--- src/rtl/regfile_pkg.sv ---
// Shared definitions for the multi-port register file: default sizing and
// the encoding of the bulk-clear sequencer states.
package regfile_pkg;

    localparam int XLEN_DEF = 32;
    localparam int NREG_DEF = 32;
    localparam int NRD_DEF  = 2;

    typedef enum logic [1:0] {
        CLR_IDLE  = 2'd0,
        CLR_CLEAR = 2'd1,
        CLR_DONE  = 2'd2
    } clr_state_e;

endpackage

--- src/rtl/regfile_clr_seq.sv ---
// Bulk-clear sequencer: walks an index over every register, one per cycle,
// then holds DONE for a single cycle before returning to IDLE.
module regfile_clr_seq
    import regfile_pkg::*;
#(
    parameter  int NREG = NREG_DEF,
    localparam int AW   = $clog2(NREG)
) (
    input  logic          clk,
    input  logic          reset,
    input  logic          clr_req,
    output logic          clr_busy,
    output logic          clr_done,
    output logic          clr_start,
    output logic          clr_strobe,
    output logic [AW-1:0] clr_idx,
    output clr_state_e    state
);

    always_ff @(posedge clk or negedge reset) begin
        if (!reset) begin
            state   <= CLR_IDLE;
            clr_idx <= '0;
        end else begin
            case (state)
                CLR_IDLE: begin
                    if (clr_req) begin
                        state   <= CLR_CLEAR;
                        clr_idx <= '0;
                    end
                end
                CLR_CLEAR: begin
                    clr_idx <= clr_idx + AW'(1);
                    if (clr_idx == AW'(NREG - 1))
                        state <= CLR_DONE;
                end
                CLR_DONE: state <= CLR_IDLE;
                default:  state <= CLR_IDLE;
            endcase
        end
    end

    // clr_start marks the IDLE->CLEAR edge, when the whole scoreboard is wiped.
    assign clr_start  = (state == CLR_IDLE) && clr_req;
    assign clr_strobe = (state == CLR_CLEAR);
    assign clr_done   = (state == CLR_DONE);
    assign clr_busy   = (state != CLR_IDLE);

endmodule

--- src/rtl/regfile_mp.sv ---
// Multi-read-port register file with one write port, same-cycle write
// forwarding, a per-register pending scoreboard and a sequenced bulk clear.
module regfile_mp
    import regfile_pkg::*;
#(
    parameter  int XLEN    = XLEN_DEF,
    parameter  int NREG    = NREG_DEF,
    parameter  int NRD     = NRD_DEF,
    parameter  int ZERO_R0 = 1,
    parameter  int BYPASS  = 1,
    localparam int AW      = $clog2(NREG)
) (
    input  logic                clk,
    input  logic                reset,
    input  logic [NRD*AW-1:0]   rd_addr,
    output logic [NRD*XLEN-1:0] rd_data,
    input  logic                wr_en,
    input  logic [AW-1:0]       wr_addr,
    input  logic [XLEN-1:0]     wr_data,
    input  logic                rsv_en,
    input  logic [AW-1:0]       rsv_addr,
    output logic [NREG-1:0]     pend,
    input  logic                clr_req,
    output logic                clr_busy,
    output logic                clr_done,
    output clr_state_e          clr_state
);

    logic [XLEN-1:0] regs [NREG];
    logic            clr_start;
    logic            clr_strobe;
    logic [AW-1:0]   clr_idx;
    logic            wr_acc;
    logic            rsv_acc;

    regfile_clr_seq #(.NREG(NREG)) u_clr_seq (
        .clk        (clk),
        .reset      (reset),
        .clr_req    (clr_req),
        .clr_busy   (clr_busy),
        .clr_done   (clr_done),
        .clr_start  (clr_start),
        .clr_strobe (clr_strobe),
        .clr_idx    (clr_idx),
        .state      (clr_state)
    );

    // Address 0 is filtered here so neither storage nor pend[0] can ever change.
    assign wr_acc  = wr_en  && !clr_busy && !((ZERO_R0 != 0) && (wr_addr  == '0));
    assign rsv_acc = rsv_en && !clr_busy && !((ZERO_R0 != 0) && (rsv_addr == '0));

    always_ff @(posedge clk or negedge reset) begin
        if (!reset) begin
            for (int i = 0; i < NREG; i++)
                regs[i] <= '0;
        end else if (clr_strobe) begin
            regs[clr_idx] <= '0;
        end else if (wr_acc) begin
            regs[wr_addr] <= wr_data;
        end
    end

    // Reservation is applied after the write so it wins on an address match.
    always_ff @(posedge clk or negedge reset) begin
        if (!reset) begin
            pend <= '0;
        end else if (clr_start) begin
            pend <= '0;
        end else begin
            if (wr_acc)
                pend[wr_addr] <= 1'b0;
            if (rsv_acc)
                pend[rsv_addr] <= 1'b1;
        end
    end

    for (genvar g = 0; g < NRD; g++) begin : g_rd
        logic [AW-1:0]   addr;
        logic [XLEN-1:0] data;

        assign addr = rd_addr[g*AW +: AW];

        always_comb begin
            data = regs[addr];
            if ((BYPASS != 0) && wr_acc && (addr == wr_addr))
                data = wr_data;
            if ((ZERO_R0 != 0) && (addr == '0))
                data = '0;
        end

        assign rd_data[g*XLEN +: XLEN] = data;
    end

endmodule

--- config.mk ---
export PLATFORM = ihp-sg13g2
export DESIGN_NAME = regfile_mp
export DESIGN_NICKNAME = d
export VERILOG_FILES = /design/src/rtl/regfile_pkg.sv /design/src/rtl/regfile_clr_seq.sv /design/src/rtl/regfile_mp.sv
export SDC_FILE = /design/constraint.sdc
export NUM_CORES = 2
export LEC_CHECK = 0
export ABC_CLOCK_PERIOD_IN_PS = 1550
export BUFFER_PORTS_ARGS = -buffer_cell sg13g2_buf_4
export CORE_MARGIN = 20
export CORE_UTILIZATION = 50
export DETAILED_ROUTE_END_ITERATION = 6
export PLACE_DENSITY_LB_ADDON = 0.1
export RECOVER_POWER = 100
export SYNTH_ARGS = -nofsm -noshare
export SYNTH_HDL_FRONTEND = slang
export SYNTH_SLANG_ARGS = --single-unit
--- constraint.sdc ---
create_clock -name clk -period 1.55 [get_ports clk]
set_input_delay 0.31 -clock clk [delete_from_list [all_inputs] [get_ports clk]]
set_output_delay 0.31 -clock clk [all_outputs]
set_load 0.02 [all_outputs]
==> qor.yml <==
dr_wl_metal3_um: 176600
worstPathRequired_ns: 1.24
r2r_setup_slack_ns: -0.01
root_buffer: "buf_16"
max-clock-path-buffers: 4
worstPathArrival_ns: 2.12
antenna_found_initial: 1
wl_metal4_um: 26520
ys_seq_elements: 1063
cp_slowest_stage_delay_ns: 0.43
grt_overflow_total: 0
crit_fanout: 8
dieArea_mm2: 0.2561
violations: "fanout limit, setup timing"
crit_type: "in -> out"
fin_crit_ns: 2.431
cts_made_buffers: 182
synth_cells: 5536
crit_path_start_kind: "primary input"
well_tap_count: 0
ios: 157
drv_fanout: 2
finalMaxSlewViolations: 0
slew-limit-headroom_pct: 78.52
synth.distinct_cells: 37
fin_ws_ns: -0.8808
routed.top_layer: "Metal5"
end_kind: "output pin"
hold_class: "in -> reg"
fin_nets: 6947
clock_latency_ns: 0.42
wl_metal2_um: 162500
nFillCells: 10140
clock_sinks: 1063
avgSynthCellArea_um2: 19.62
max_freq_ghz: 0.4114
htreeDepth: 5
chipHeight_um: 506.1
final_cell_area_mm2: 0.1366
grt_pass1_vias: 52060
p_total_uw: 77490
ant_nets: 0
syn_nets: 5593
ys.warnings.count: 1
layout-drive-gt1-share_pct: 24.06
place_hpwl_um: 287000
core_mm2: 0.2147
r2r_cells: 11
outcome: "finished with violations"
crit_cells: 12
cap_violations: 0
cts_tree: "built"
grt_pass1_wl_um: 499100
start_util_pct: 50.59
min_delay_path_depth: 3
p_leak_uw: 6.081
drc: 0
first_pass_iters: 5
finalSetupViolations: 210
synthFlopType: "dfrbpq_1"
place_area_mm2: 0.1264
grt_max_degree: 17
powerDensity_mw_per_mm2: 567.2
area_delta_synth_final_pct: 25.76
cp_top_family: "buffers and inverters"
die_w_um: 506.1
grt_use_total_pct: 17.84
routed_wl_um: 367700
place.gp.congestion: 0.5556
rsz0062_at_grt: "yes"
irDropWorstVdd_v: 0.03608
vias_per_cell: 7.810
path_cells: "buf_4 > buf_2 > buf_2 > buf_4 > nand2b_1 > buf_4 > nor3_1 > nor4_1 > o21ai_1 > a221oi_1 > buf_2 > buf_8"
io_buffer_count: 156
clk_pin_slew_ns: 0.03
fin_skew_ns: 0.01036
crit_buf_inv: 7
fin_crit_sh_pct: 156.8
synth_area_mm2: 0.1086
tightest_slew_ns: 0.5385
rows: 122
slowest_stage: "a221oi_1"
drtIter0Drc: 4861
wl_per_cell_um: 53.33
synth-seq-area-share_pct: 47.95
vias: 53850
hold_violations: 0
[kinds of logic (layout without fill, tap and decap cells)]
logic type	count (synthesis)	in the layout	share of synthesized area, %
other	0	1	0
multiplexers	666	666	18.75
AND/OR/NAND/NOR	1488	1488	11.41
flip-flops	1063	1063	47.95
XOR/XNOR	10	10	0.1336
buffers and inverters	953	2311	9.514
AO/OA/AOI/OAI	1356	1356	12.25
[power by group]
part	internal (µW)	total, µW	switching (µW)
Combinational	5380	11600	6200
Clock	17600	26700	9100
Sequential	38600	39200	604
Total	61600	77500	15900
[through the flow]
stage | std cells | utilization, % | setup TNS, ns | setup slack, ns | hold slack [ns]
after floorplan | 5536 | - | -2.800 | -0.09921 | 0.2624
after global placement | 6662 | 58.87 | -144.26 | -0.8537 | 0.2703
after detailed placement | 6662 | 58.87 | -144.18 | -0.8570 | 0.2732
after CTS | 6876 | 63.52 | -43.73 | -0.8518 | 0.004927
after global routing | 6895 | 63.63 | -99.77 | -0.9459 | 0.01418
final | 6895 | 63.63 | -49.71 | -0.8808 | 0.1155
[placed cells by master (no fill, tap or decap), types with 6 or more instances in the layout]
cell type and n:
dfrbpq_1 1063, o21ai_1 844, nand2_1 711, buf_1 662, mux4_1 415, buf_4 408
a22oi_1 369, buf_8 346, buf_16 326, inv_1 290, buf_2 276, mux2_1 251
nand2_2 205, nor2_1 151, a21oi_1 74, nand3_1 72, and2_1 62, a221oi_1 55
nor2b_1 46, nand2b_1 36, nor3_1 36, nand4_1 32, nor3_2 27, nor2_2 23
nor4_1 20, or2_1 14, and2_2 13, xnor2_1 10, nor4_2 8, a21oi_2 8
nand3b_1 7, or2_2 6, a21o_1 6
[layout make-up]
cell class                 instances  area [µm²]  share of cell area [%]
timing repair buffer            1832       27710                   20.29
clock buffer                     187        8482                   6.209
antenna                            1       5.443                0.003984
inverter                         291        1591                   1.165
clock inverter                     1       5.443                0.003984
multi-input combinational       3520       46740                   34.21
sequential                      1063       52080                   38.12
[sequential cells by signal, indices dropped and copies added, names as in the netlist]
signal,count
pend,32
regs,1024
u_clr_seq.clr_idx,5
u_clr_seq.state,2
[cells in the mapped netlist (5+ instances only)]
library cell  instances  area [µm²]
xnor2_1              10       145.2
buf_4               176        2555
a21oi_1              78       707.6
a21o_1                6       76.20
nor2b_1              47       426.4
nor2_1              165        1198
buf_2               214        1941
buf_8               130        3066
mux2_1              251        4554
nand3_1              72       653.2
o21ai_1             844        7657
buf_1               138        1002
inv_1               289        1573
and2_1               75       680.4
a22oi_1             369        4003
mux4_1              415       15810
nor2_2                9       97.98
nor3_1               60       544.3
nand3b_1              7       88.91
a221oi_1             55       798.3
nand2_2             162        1764
nor4_1               26       283.0
nand2_1             754        5472
dfrbpq_1           1063       52080
nand4_1              32       348.4
or3_1                 5       63.50
or2_1                20       181.4
nand2b_1             38       344.7
[routing by layer]
layer   vias to the layer above  GRT usage, %
Metal1                    23780             -
Metal2                    27040         39.42
Metal3                     2909         31.13
Metal4                      124         1.334
Metal5                        -        0.2516
[worst register-to-register path, stage by stage, from the launching register on]
cell and delay [ns]:
dfrbpq_1 0.18, nor2_2 0.13, buf_1 0.12, buf_8 0.08, nand4_1 0.12, buf_4 0.14, or2_2 0.17, and2_2 0.14
buf_8 0.14, buf_8 0.13, nand2_1 0.06, o21ai_1 0.05
[what timing repair did]
action / 4_1_cts / 5_1_grt
setup endpoints to repair: 419 / 950
setup buffers: 33 / 26
pin swaps: 61 / 31
hold buffers: 1 / 0
gates resized for setup: 154 / 110
endpoints found under the hold margin: 1 / 0
[path summary, 6_finish.rpt]
kind / endpoint / startpoint
worst max-delay path: rd_data[20] / rd_addr[3]
worst min-delay path: regs[757] / wr_data[21]
worst max register to register: regs[675] / u_clr_seq.state[1]
worst min register to register: pend[0] / pend[0]
max in group asynchronous: regs[757] / reset
min in group asynchronous: regs[770] / reset
Power figures use the tool's default switching activity.
